[config.mk]
export PLATFORM = asap7
export DESIGN_NAME = lsu_mem_initiator
export DESIGN_NICKNAME = d
export VERILOG_FILES = /design/src/rtl/lsu_pkg.sv /design/src/rtl/lsu_lane_align.sv /design/src/rtl/lsu_mem_initiator.sv
export SDC_FILE = /design/constraint.sdc
export NUM_CORES = 1
export LEC_CHECK = 0
export BUFFER_PORTS_ARGS = -buffer_cell BUFx2_ASAP7_75t_R
export CAP_MARGIN = 5
export CORE_MARGIN = 3
export CORE_UTILIZATION = 48
export CORNER = TC
export DETAILED_ROUTE_END_ITERATION = 8
export PLACE_DENSITY = 0.9
export SKIP_LAST_GASP = 1
export SLEW_MARGIN = 15
export SYNTH_ARGS = -nofsm -noshare
export SYNTH_HDL_FRONTEND = slang
export SYNTH_SLANG_ARGS = --single-unit
[constraint.sdc]
# times in ps, capacitances in fF
create_clock -name clk -period 390 [get_ports clk]
set_input_delay 78 -clock clk [delete_from_list [all_inputs] [get_ports clk]]
set_output_delay 78 -clock clk [all_outputs]
set_load 2 [all_outputs]
[src/rtl/lsu_pkg.sv]
// Shared types and helpers for the load/store memory initiator.
package lsu_pkg;

  localparam logic [1:0] SZ_BYTE = 2'b00;
  localparam logic [1:0] SZ_HALF = 2'b01;
  localparam logic [1:0] SZ_WORD = 2'b10;

  typedef enum logic [2:0] {
    IDLE = 3'd0,
    REQ  = 3'd1,
    WAIT = 3'd2,
    RESP = 3'd3,
    ERR  = 3'd4
  } lsu_state_t;

  // Size code 11 has no legal alignment, so it is reported as misaligned.
  function automatic logic is_misaligned(input logic [1:0] size, input logic [1:0] ofs);
    logic bad;
    case (size)
      SZ_BYTE: bad = 1'b0;
      SZ_HALF: bad = ofs[0];
      SZ_WORD: bad = (ofs != 2'b00);
      default: bad = 1'b1;
    endcase
    return bad;
  endfunction

endpackage

[src/rtl/lsu_lane_align.sv]
// Byte-lane steering: store enables/replication and load lane select/extension.
module lsu_lane_align
  import lsu_pkg::*;
(
  input  logic        st_we,
  input  logic [1:0]  st_size,
  input  logic [1:0]  st_ofs,
  input  logic [31:0] st_wdata,
  output logic [3:0]  st_be,
  output logic [31:0] st_lanes,
  input  logic [1:0]  ld_size,
  input  logic [1:0]  ld_ofs,
  input  logic        ld_signed,
  input  logic [31:0] ld_word,
  output logic [31:0] ld_data
);

  logic [31:0] shifted_s;

  assign shifted_s = ld_word >> {ld_ofs, 3'b000};

  // Store side: enables follow the byte offset, data is replicated to every lane.
  always_comb begin
    st_be    = 4'b1111;
    st_lanes = 32'h0000_0000;
    if (st_we) begin
      case (st_size)
        SZ_BYTE: begin
          st_be    = 4'b0001 << st_ofs;
          st_lanes = {4{st_wdata[7:0]}};
        end
        SZ_HALF: begin
          st_be    = 4'b0011 << st_ofs;
          st_lanes = {2{st_wdata[15:0]}};
        end
        default: begin
          st_be    = 4'b1111;
          st_lanes = st_wdata;
        end
      endcase
    end else begin
      st_be    = 4'b1111;
      st_lanes = 32'h0000_0000;
    end
  end

  // Load side: pick the addressed lanes and extend to a full word.
  always_comb begin
    ld_data = 32'h0000_0000;
    case (ld_size)
      SZ_BYTE: ld_data = {{24{ld_signed & shifted_s[7]}}, shifted_s[7:0]};
      SZ_HALF: ld_data = {{16{ld_signed & shifted_s[15]}}, shifted_s[15:0]};
      default: ld_data = ld_word;
    endcase
  end

endmodule

[src/rtl/lsu_mem_initiator.sv]
// Single-outstanding load/store initiator between the CPU memory stage and data memory.
module lsu_mem_initiator
  import lsu_pkg::*;
#(
  parameter int TIMEOUT = 255
) (
  input  logic        clk,
  input  logic        rst,
  input  logic        cpu_req,
  input  logic        cpu_we,
  input  logic [1:0]  cpu_size,
  input  logic        cpu_signed,
  input  logic [31:0] cpu_addr,
  input  logic [31:0] cpu_wdata,
  output logic        cpu_stall,
  output logic        cpu_done,
  output logic        cpu_err,
  output logic [31:0] cpu_rdata,
  output logic        mem_req_valid,
  input  logic        mem_req_ready,
  output logic        mem_we,
  output logic [31:0] mem_addr,
  output logic [3:0]  mem_be,
  output logic [31:0] mem_wdata,
  input  logic        mem_resp_valid,
  input  logic [31:0] mem_rdata
);

  localparam int CNT_W = $clog2(TIMEOUT + 1);
  localparam logic [CNT_W-1:0] CNT_LAST = CNT_W'(TIMEOUT - 1);
  localparam logic [CNT_W-1:0] CNT_ONE  = CNT_W'(1);

  lsu_state_t       state_r, state_nxt_s;
  logic [CNT_W-1:0] cnt_r;
  logic [1:0]       lat_size_r, lat_ofs_r;
  logic             lat_signed_r, lat_we_r;
  logic             misaligned_s, timeout_s, start_s;
  logic [3:0]       st_be_s;
  logic [31:0]      st_lanes_s, ld_data_s;
  logic             cpu_done_r, cpu_err_r, mem_req_valid_r, mem_we_r;
  logic [31:0]      cpu_rdata_r, mem_addr_r, mem_wdata_r;
  logic [3:0]       mem_be_r;

  assign misaligned_s = is_misaligned(cpu_size, cpu_addr[1:0]);
  // Counter reaching TIMEOUT on this edge means TIMEOUT cycles spent in REQ+WAIT.
  assign timeout_s    = (cnt_r == CNT_LAST);
  assign start_s      = (state_r == IDLE) && (state_nxt_s == REQ);

  lsu_lane_align u_align (
    .st_we     (cpu_we),
    .st_size   (cpu_size),
    .st_ofs    (cpu_addr[1:0]),
    .st_wdata  (cpu_wdata),
    .st_be     (st_be_s),
    .st_lanes  (st_lanes_s),
    .ld_size   (lat_size_r),
    .ld_ofs    (lat_ofs_r),
    .ld_signed (lat_signed_r),
    .ld_word   (mem_rdata),
    .ld_data   (ld_data_s)
  );

  // Next-state logic.
  always_comb begin
    state_nxt_s = state_r;
    case (state_r)
      IDLE: begin
        if (cpu_req) state_nxt_s = misaligned_s ? ERR : REQ;
        else         state_nxt_s = IDLE;
      end
      REQ: begin
        if (timeout_s)          state_nxt_s = ERR;
        else if (mem_req_ready) state_nxt_s = WAIT;
        else                    state_nxt_s = REQ;
      end
      WAIT: begin
        if (mem_resp_valid) state_nxt_s = RESP;
        else if (timeout_s) state_nxt_s = ERR;
        else                state_nxt_s = WAIT;
      end
      RESP:    state_nxt_s = IDLE;
      ERR:     state_nxt_s = IDLE;
      default: state_nxt_s = IDLE;
    endcase
  end

  // State, timeout counter, latched access and registered outputs.
  always_ff @(posedge clk or posedge rst) begin
    if (rst) begin
      state_r         <= IDLE;
      cnt_r           <= '0;
      lat_size_r      <= 2'b00;
      lat_ofs_r       <= 2'b00;
      lat_signed_r    <= 1'b0;
      lat_we_r        <= 1'b0;
      cpu_done_r      <= 1'b0;
      cpu_err_r       <= 1'b0;
      cpu_rdata_r     <= 32'h0000_0000;
      mem_req_valid_r <= 1'b0;
      mem_we_r        <= 1'b0;
      mem_addr_r      <= 32'h0000_0000;
      mem_be_r        <= 4'b0000;
      mem_wdata_r     <= 32'h0000_0000;
    end else begin
      state_r         <= state_nxt_s;
      if (start_s)                                  cnt_r <= '0;
      else if ((state_r == REQ) || (state_r == WAIT)) cnt_r <= cnt_r + CNT_ONE;
      else                                          cnt_r <= cnt_r;
      if (start_s) begin
        lat_size_r   <= cpu_size;
        lat_ofs_r    <= cpu_addr[1:0];
        lat_signed_r <= cpu_signed;
        lat_we_r     <= cpu_we;
        mem_we_r     <= cpu_we;
        mem_addr_r   <= {cpu_addr[31:2], 2'b00};
        mem_be_r     <= st_be_s;
        mem_wdata_r  <= st_lanes_s;
      end else if (state_nxt_s != REQ) begin
        mem_we_r     <= 1'b0;
        mem_addr_r   <= 32'h0000_0000;
        mem_be_r     <= 4'b0000;
        mem_wdata_r  <= 32'h0000_0000;
      end
      mem_req_valid_r <= (state_nxt_s == REQ);
      cpu_done_r      <= (state_nxt_s == RESP);
      cpu_err_r       <= (state_nxt_s == ERR);
      cpu_rdata_r     <= ((state_nxt_s == RESP) && !lat_we_r) ? ld_data_s : 32'h0000_0000;
    end
  end

  assign cpu_stall     = cpu_req & ~cpu_done_r & ~cpu_err_r;
  assign cpu_done      = cpu_done_r;
  assign cpu_err       = cpu_err_r;
  assign cpu_rdata     = cpu_rdata_r;
  assign mem_req_valid = mem_req_valid_r;
  assign mem_we        = mem_we_r;
  assign mem_addr      = mem_addr_r;
  assign mem_be        = mem_be_r;
  assign mem_wdata     = mem_wdata_r;

endmodule
==> impl_metrics.yaml, run 1 <==
grt:
  grt_pass1_vias: 6583
  grt_util_all_layers_pct: 7.93
  grt_pass1_wl_mm: 3.77
  use_m4_pct: 7.23
  m3_usage_pct: 14.7
  gr-total-overflow: 0
  grt-busiest-layer: "M3"
  grt_max_degree: 49
  use_m2_pct: 14.1
power_and_ir_drop:
  p_int_uw: 787
  power_density_nw_per_um2: 10800
  power_frac_seq_pct: 28.3
  p_switching_uw: 436
  sw_frac_of_total_pct: 35.7
  pwr-share-comb_pct: 39.0
  clockPowerShare_pct: 32.7
  p_leak_nw: 82.6
  ir_worst_vdd_v: 0.00358
layout:
  drive_gt1_share_pct: 42.9
  antennaDiodeCount: 0
  area_growth_pct: 30.1
  finalNetCount: 1035
  n_fill_cell: 848
clock_tree:
  clk_pin_slew_ps: 14
  cts_tree: "done"
  hold_buffers: 0
  htreeDepth: 4
  clockRootBuffer: "BUFx4"
  clk_path_buf_depth: 2
  clk_latency_ps: 82
  cts_buffers: 17
  postCtsSetupRepairBufs: 0
  clock_sinks: 118
  cts-resized-gates: 0
timing:
  tns_ps: 0
  skew_ps: 4.79
  rsz0062_at_grt: "no"
  finalCritPeriodShare_pct: 82.1
  finalSetupViolCount: 0
  fmax_ghz: 3.12
  period_minus_slack_ps: 320
  worst_pin_slew_ps: 187
  relSlewSlack_pct: 41.6
  hold_viol: 0
  hold_slack_ps: 18.0
  drv_slew: 0
setup_path:
  path_class: "reg2reg"
  endpoint_kind: "flop"
  worstPathArrival_ps: 395
  worst_setup_path_start_kind: "flop"
  crit_fanout: 16
  crit_chain: "INVx2 > AO21x2 > OA211x2 > OR3x2 > OA21x2"
  cp_num_buf_inv: 1
  cpMaxStageDelayCell: "DFFASRHQNx1"
  crit_family: "compound AO/OA/AOI/OAI gates"
  r2r_setup_slack_ps: 70
  slowest_delay_ps: 90
  crit_required_ps: 464
placement:
  gp_congestion: 0.591
  dp_hpwl_mm: 2.00
  portBuffers: 207
run:
  maxCapViolations: 0
run_status:
  status: "completed"
floorplanning:
  die_area_um2: 378
  coreArea_um2: 174
  die_height_um: 19.4
  rows: 48
  ios: 210
  start_util_pct: 50.0
  die_w_um: 19.4
logic_synthesis:
  synth_ff_type: "DFFASRHQNx1"
  yosysUniqueCellTypes: 34
  synth_warnings: 1
  synth-seq-area-share_pct: 51.5
  synth_area_um2: 86.8
  syn_inst: 617
  synth_area_per_cell_um2: 0.141
  synth_seq_cells: 118
  ys_async_sr_fraction_pct: 100
worst_hold_path:
  hold_path.class: "in2reg"
routing:
  vias: 7112
  drtIter0Drc: 279
  drc: 0
  drtPass1Iterations: 4
  postRouteAntennaNets: 0
  via_per_inst: 6.85
  wirelength_mm: 2.55
  wl_per_cell_um: 2.45
power groups by stage:
stage,registers [mW],logic [mW],clock network (mW)
after CTS,0.347,0.477,0.402
final,0.346,0.477,0.399
after detailed placement,0.352,0.476,0
after global placement,0.351,0.470,0
after floorplan,0.342,0.393,0
after global routing,0.350,0.502,0.414
sequential cells by signal, summed over array words and instances (netlist names), 2 cells and up:
signal and count:
state_r 2, cnt_r 8, lat_ofs_r 2, mem_be 4, mem_wdata 32, cpu_rdata 32, mem_addr 30, lat_size_r 2
cells in the final DEF (no fill, tap or decap), types with 3 or more instances in the layout:
| master | instances |
|---|---|
| INVx1 | 133 |
| OA211x2 | 25 |
| AND2x2 | 75 |
| AO21x1 | 53 |
| OAI21x1 | 4 |
| AND3x1 | 8 |
| OR3x1 | 3 |
| BUFx3 | 11 |
| OA21x2 | 37 |
| BUFx6f | 3 |
| INVx3 | 5 |
| AO32x1 | 66 |
| NAND2x1 | 10 |
| TIEHIx1 | 118 |
| AO221x1 | 8 |
| BUFx10 | 17 |
| BUFx2 | 207 |
| BUFx8 | 5 |
| NOR2x1 | 6 |
| AND4x1 | 3 |
| DFFASRHQNx1 | 118 |
| XOR2x2 | 4 |
cells in the mapped netlist (6+ instances only):
cell type | number | area share (%)
NAND2x1 | 10 | 1.0
OA211x2 | 25 | 3.4
DFFASRHQNx1 | 118 | 52
AO32x1 | 66 | 8.9
OA21x2 | 37 | 4.4
AO221x1 | 8 | 1.3
AND2x2 | 75 | 7.6
NOR2x1 | 6 | 0.60
INVx1 | 134 | 6.8
BUFx2 | 39 | 3.3
AO21x1 | 53 | 5.3
AND3x1 | 8 | 0.81
cell families after synthesis:
group	share of synthesized area, %
buf+inv	11.0
compound gates	24.5
simple gates	11.8
flops	51.5
other cells	0.101
xor+xnor	1.11
stage by stage:
stage	util [%]	cell area [µm²]	worst slack [ps]	total power, mW	std cells
finish	65.0	113	69.7	1.22	1039
global route	65.0	113	59.9	1.27	1039
CTS	65.0	113	72.2	1.23	1039
detailed placement	62.0	108	44.7	0.828	1007
global placement	62.0	108	52.5	0.821	1007
floorplan	-	92.0	99.9	0.735	735
path summary, 6_finish.rpt:
| path | end | cells past startpoint | from |
|---|---|---|---|
| worst max-delay path | cpu_rdata[21] | 5 | lat_ofs_r[1] |
| worst min-delay path | mem_addr[24] | 2 | cpu_addr[24] |
| worst max register to register | cpu_rdata[21] | 5 | lat_ofs_r[1] |
| worst min register to register | cnt_r[0] | 1 | cnt_r[0] |
| max in group asynchronous | mem_addr[12] | 3 | rst |
| min in group asynchronous | cpu_rdata[30] | 2 | rst |
area by class of cell:
type | count | area [µm²] | area share, %
Sequential cell | 118 | 44.7 | 39.6
Tie cell | 120 | 5.25 | 4.65
Timing Repair Buffer | 221 | 16.5 | 14.6
Multi-Input combinational cell | 317 | 32.4 | 28.7
Tap cell | 96 | 2.80 | 2.48
Inverter | 135 | 5.95 | 5.27
Clock buffer | 23 | 4.45 | 3.94
Clock inverter | 9 | 0.787 | 0.697
worst register-to-register path: stages (launching register included):
cell         delay, ps
DFFASRHQNx1         90
INVx2               38
AO21x2              40
OA211x2             47
OR3x2               62
OA21x2              35
layer usage:
layer / wire, µm / vias to the layer above
M3: 1150 / 695
M5: 161 / 0
M6: 0 / 0
M2: 699 / 3709
M4: 539 / 123
M7: 0 / -
M1: - / 2585
Power figures use the tool's default switching activity.
==> run 2: changes to the inputs <==
- CORE_UTILIZATION: 48 -> 53
- PLACE_DENSITY: 0.9 -> 0.93
- clock period: 390 -> 295 ps (I/O delays scaled with it)
==> run 2 against run 1 <==
Sequential share of layout area is 1.3 points lower. Non-clock buffer count grew 48. Power up 34%. Largest cell class unchanged. Critical path depth unchanged. Cell count increased by 4.0%. Core utilization grew 8.7 points. Highest routed layer unchanged. Combinational power rose by 40%. Routed wire length down 0.51%.
==> impl_metrics.yaml, run 2 (same netlist as run 1, synthesis figures left out) <==
timing:
  skew_ps: 5.13
  drv_slew: 0
  finalSetupViolCount: 0
  tns_ps: 0
  rsz0062_at_grt: "no"
  relSlewSlack_pct: 65.8
  hold_viol: 0
  finalCritPeriodShare_pct: 96.2
  fmax_ghz: 3.52
  period_minus_slack_ps: 284
  worst_pin_slew_ps: 109
run:
  maxCapViolations: 0
grt:
  grt_util_all_layers_pct: 8.53
  grt_pass1_wl_mm: 3.71
  grt_max_degree: 45
  gr-total-overflow: 0
  grt_pass1_vias: 6800
layout:
  drive_gt1_share_pct: 45.6
  n_fill_cell: 732
  final_cell_mix: "BUFx2, INVx1, DFFASRHQNx1, TIEHIx1, AND2x2"
  area_growth_pct: 34.5
  antennaDiodeCount: 0
  finalNetCount: 1083
  final_common_cell: "BUFx2"
  fin_area_um2: 117
routing:
  drc: 0
  drtIter0Drc: 211
  vias: 7317
  m4_length_um: 514
  postRouteAntennaNets: 0
  via_per_inst: 6.77
  wl_per_cell_um: 2.34
  wirelength_mm: 2.53
  wl_m3_mm: 1.16
  wl_m2_um: 661
  drtPass1Iterations: 4
clock_tree:
  clk_path_buf_depth: 2
  clock_sinks: 118
  clk_latency_ps: 83
  cts_tree: "done"
  clk_pin_slew_ps: 15
  clockRootBuffer: "BUFx4"
  htreeDepth: 4
  cts_buffers: 17
setup_path:
  worst_setup_path_start_kind: "flop"
  endpoint_kind: "flop"
  r2r-start: "cnt_r[5]"
  crit_family: "simple AND/OR/NAND/NOR gates"
  r2r-end: "mem_addr[3]"
  cp_num_buf_inv: 1
  r2r_setup_slack_ps: 11
  r2r_cells: 5
  cpMaxStageDelayCell: "DFFASRHQNx1"
  worstPathArrival_ps: 357
  crit_chain: "OR4x1 > OR5x1 > AND3x4 > BUFx3 > AO32x1"
  slowest_delay_ps: 63
  path_class: "reg2reg"
  crit_required_ps: 369
  crit_fanout: 11
power_and_ir_drop:
  p_int_mw: 1.07
  clockPowerShare_pct: 31.7
  power_density_nw_per_um2: 14100
  p_switching_uw: 568
  pwr-share-comb_pct: 40.8
  sw_frac_of_total_pct: 34.6
  p_leak_nw: 87.6
  power_frac_seq_pct: 27.4
  ir_worst_vdd_v: 0.00469
floorplanning:
  die_w_um: 18.8
  die_area_um2: 353
  start_util_pct: 54.8
  ios: 210
  rows: 46
  coreArea_um2: 158
  die_height_um: 18.8
placement:
  portBuffers: 207
  gp_congestion: 0.589
  placed_area_um2: 109
  dp_hpwl_mm: 1.97
worst_hold_path:
  holdPathStages: 2
  worstHoldStart: "cpu_wdata[2]"
  hold_path.class: "in2reg"
  hold-path-endpoint: "mem_wdata[2]"
run_status:
  status: "completed"
-- run 2: cell count changes in the layout (fill, tap and decap cells not counted), moves of 2 or more --
cell | before | now
BUFx2 | 207 | 242
BUFx3 | 11 | 23
BUFx10 | 17 | 22
BUFx8 | 5 | 2
INVx3 | 5 | 2
INVx4 | 2 | 4
INVx5 | 2 | 0
-- run 2: worst max-delay path by stage --
stage / cells after the start / start / endpoint / slack, ps
3_3_place_gp: 5 / cnt_r[5] / mem_wdata[14] / 11
5_1_grt: 5 / cnt_r[5] / mem_wdata[12] / 7
4_1_cts: 5 / cnt_r[5] / mem_wdata[18] / 5
6_report: 5 / cnt_r[5] / mem_addr[3] / 11
2_1_floorplan: 6 / cnt_r[2] / mem_wdata[10] / 13
3_5_place_dp: 5 / cnt_r[5] / mem_wdata[12] / 8
-- run 2: what timing repair did --
action | CTS | global route
gates resized for setup | 0 | 1
setup endpoints to repair | 0 | 40
endpoints found under the hold margin | 32 | 2
setup buffers | 0 | 1
hold buffers | 31 | 2
-- run 2: metrics by stage --
| step | hold WS (ps) | power (mW) | instances | setup slack [ps] | utilization (%) |
|---|---|---|---|---|---|
| global route | 0.849 | 1.70 | 1081 | 6.91 | 73.8 |
| floorplan | 61.5 | 0.972 | 735 | 13.2 | - |
| global placement | 65.1 | 1.11 | 1017 | 10.9 | 68.9 |
| finish | 4.50 | 1.64 | 1081 | 11.2 | 73.8 |
| CTS | 0.879 | 1.64 | 1078 | 4.99 | 73.6 |
| detailed placement | 65.3 | 1.12 | 1017 | 7.89 | 68.9 |
-- run 2: final cells by class --
class	count	area (µm²)	area share, %
flip-flops and latches	118	44.7	38.3
multi-input cells	317	32.5	27.9
repair buffers	269	20.5	17.6
inverters	135	5.95	5.09
tie cells	120	5.25	4.50
clock buffers	25	4.68	4.01
well taps	92	2.68	2.30
clock inverters	5	0.423	0.362
-- run 2: power by group through the flow --
stage	Clock [mW]	Sequential, mW	Combinational [mW]
finish	0.521	0.450	0.670
global route	0.540	0.454	0.701
CTS	0.522	0.450	0.667
detailed placement	0	0.457	0.658
global placement	0	0.456	0.650
floorplan	0	0.452	0.520
-- run 2: routing by layer --
layer	up-vias	share of wire (%)	track usage, %
M7	-	0	0
M6	0	0	0
M5	0	7.7	4.14
M4	132	20	7.07
M3	713	46	16.4
M2	3793	26	14.6
M1	2679	-	-
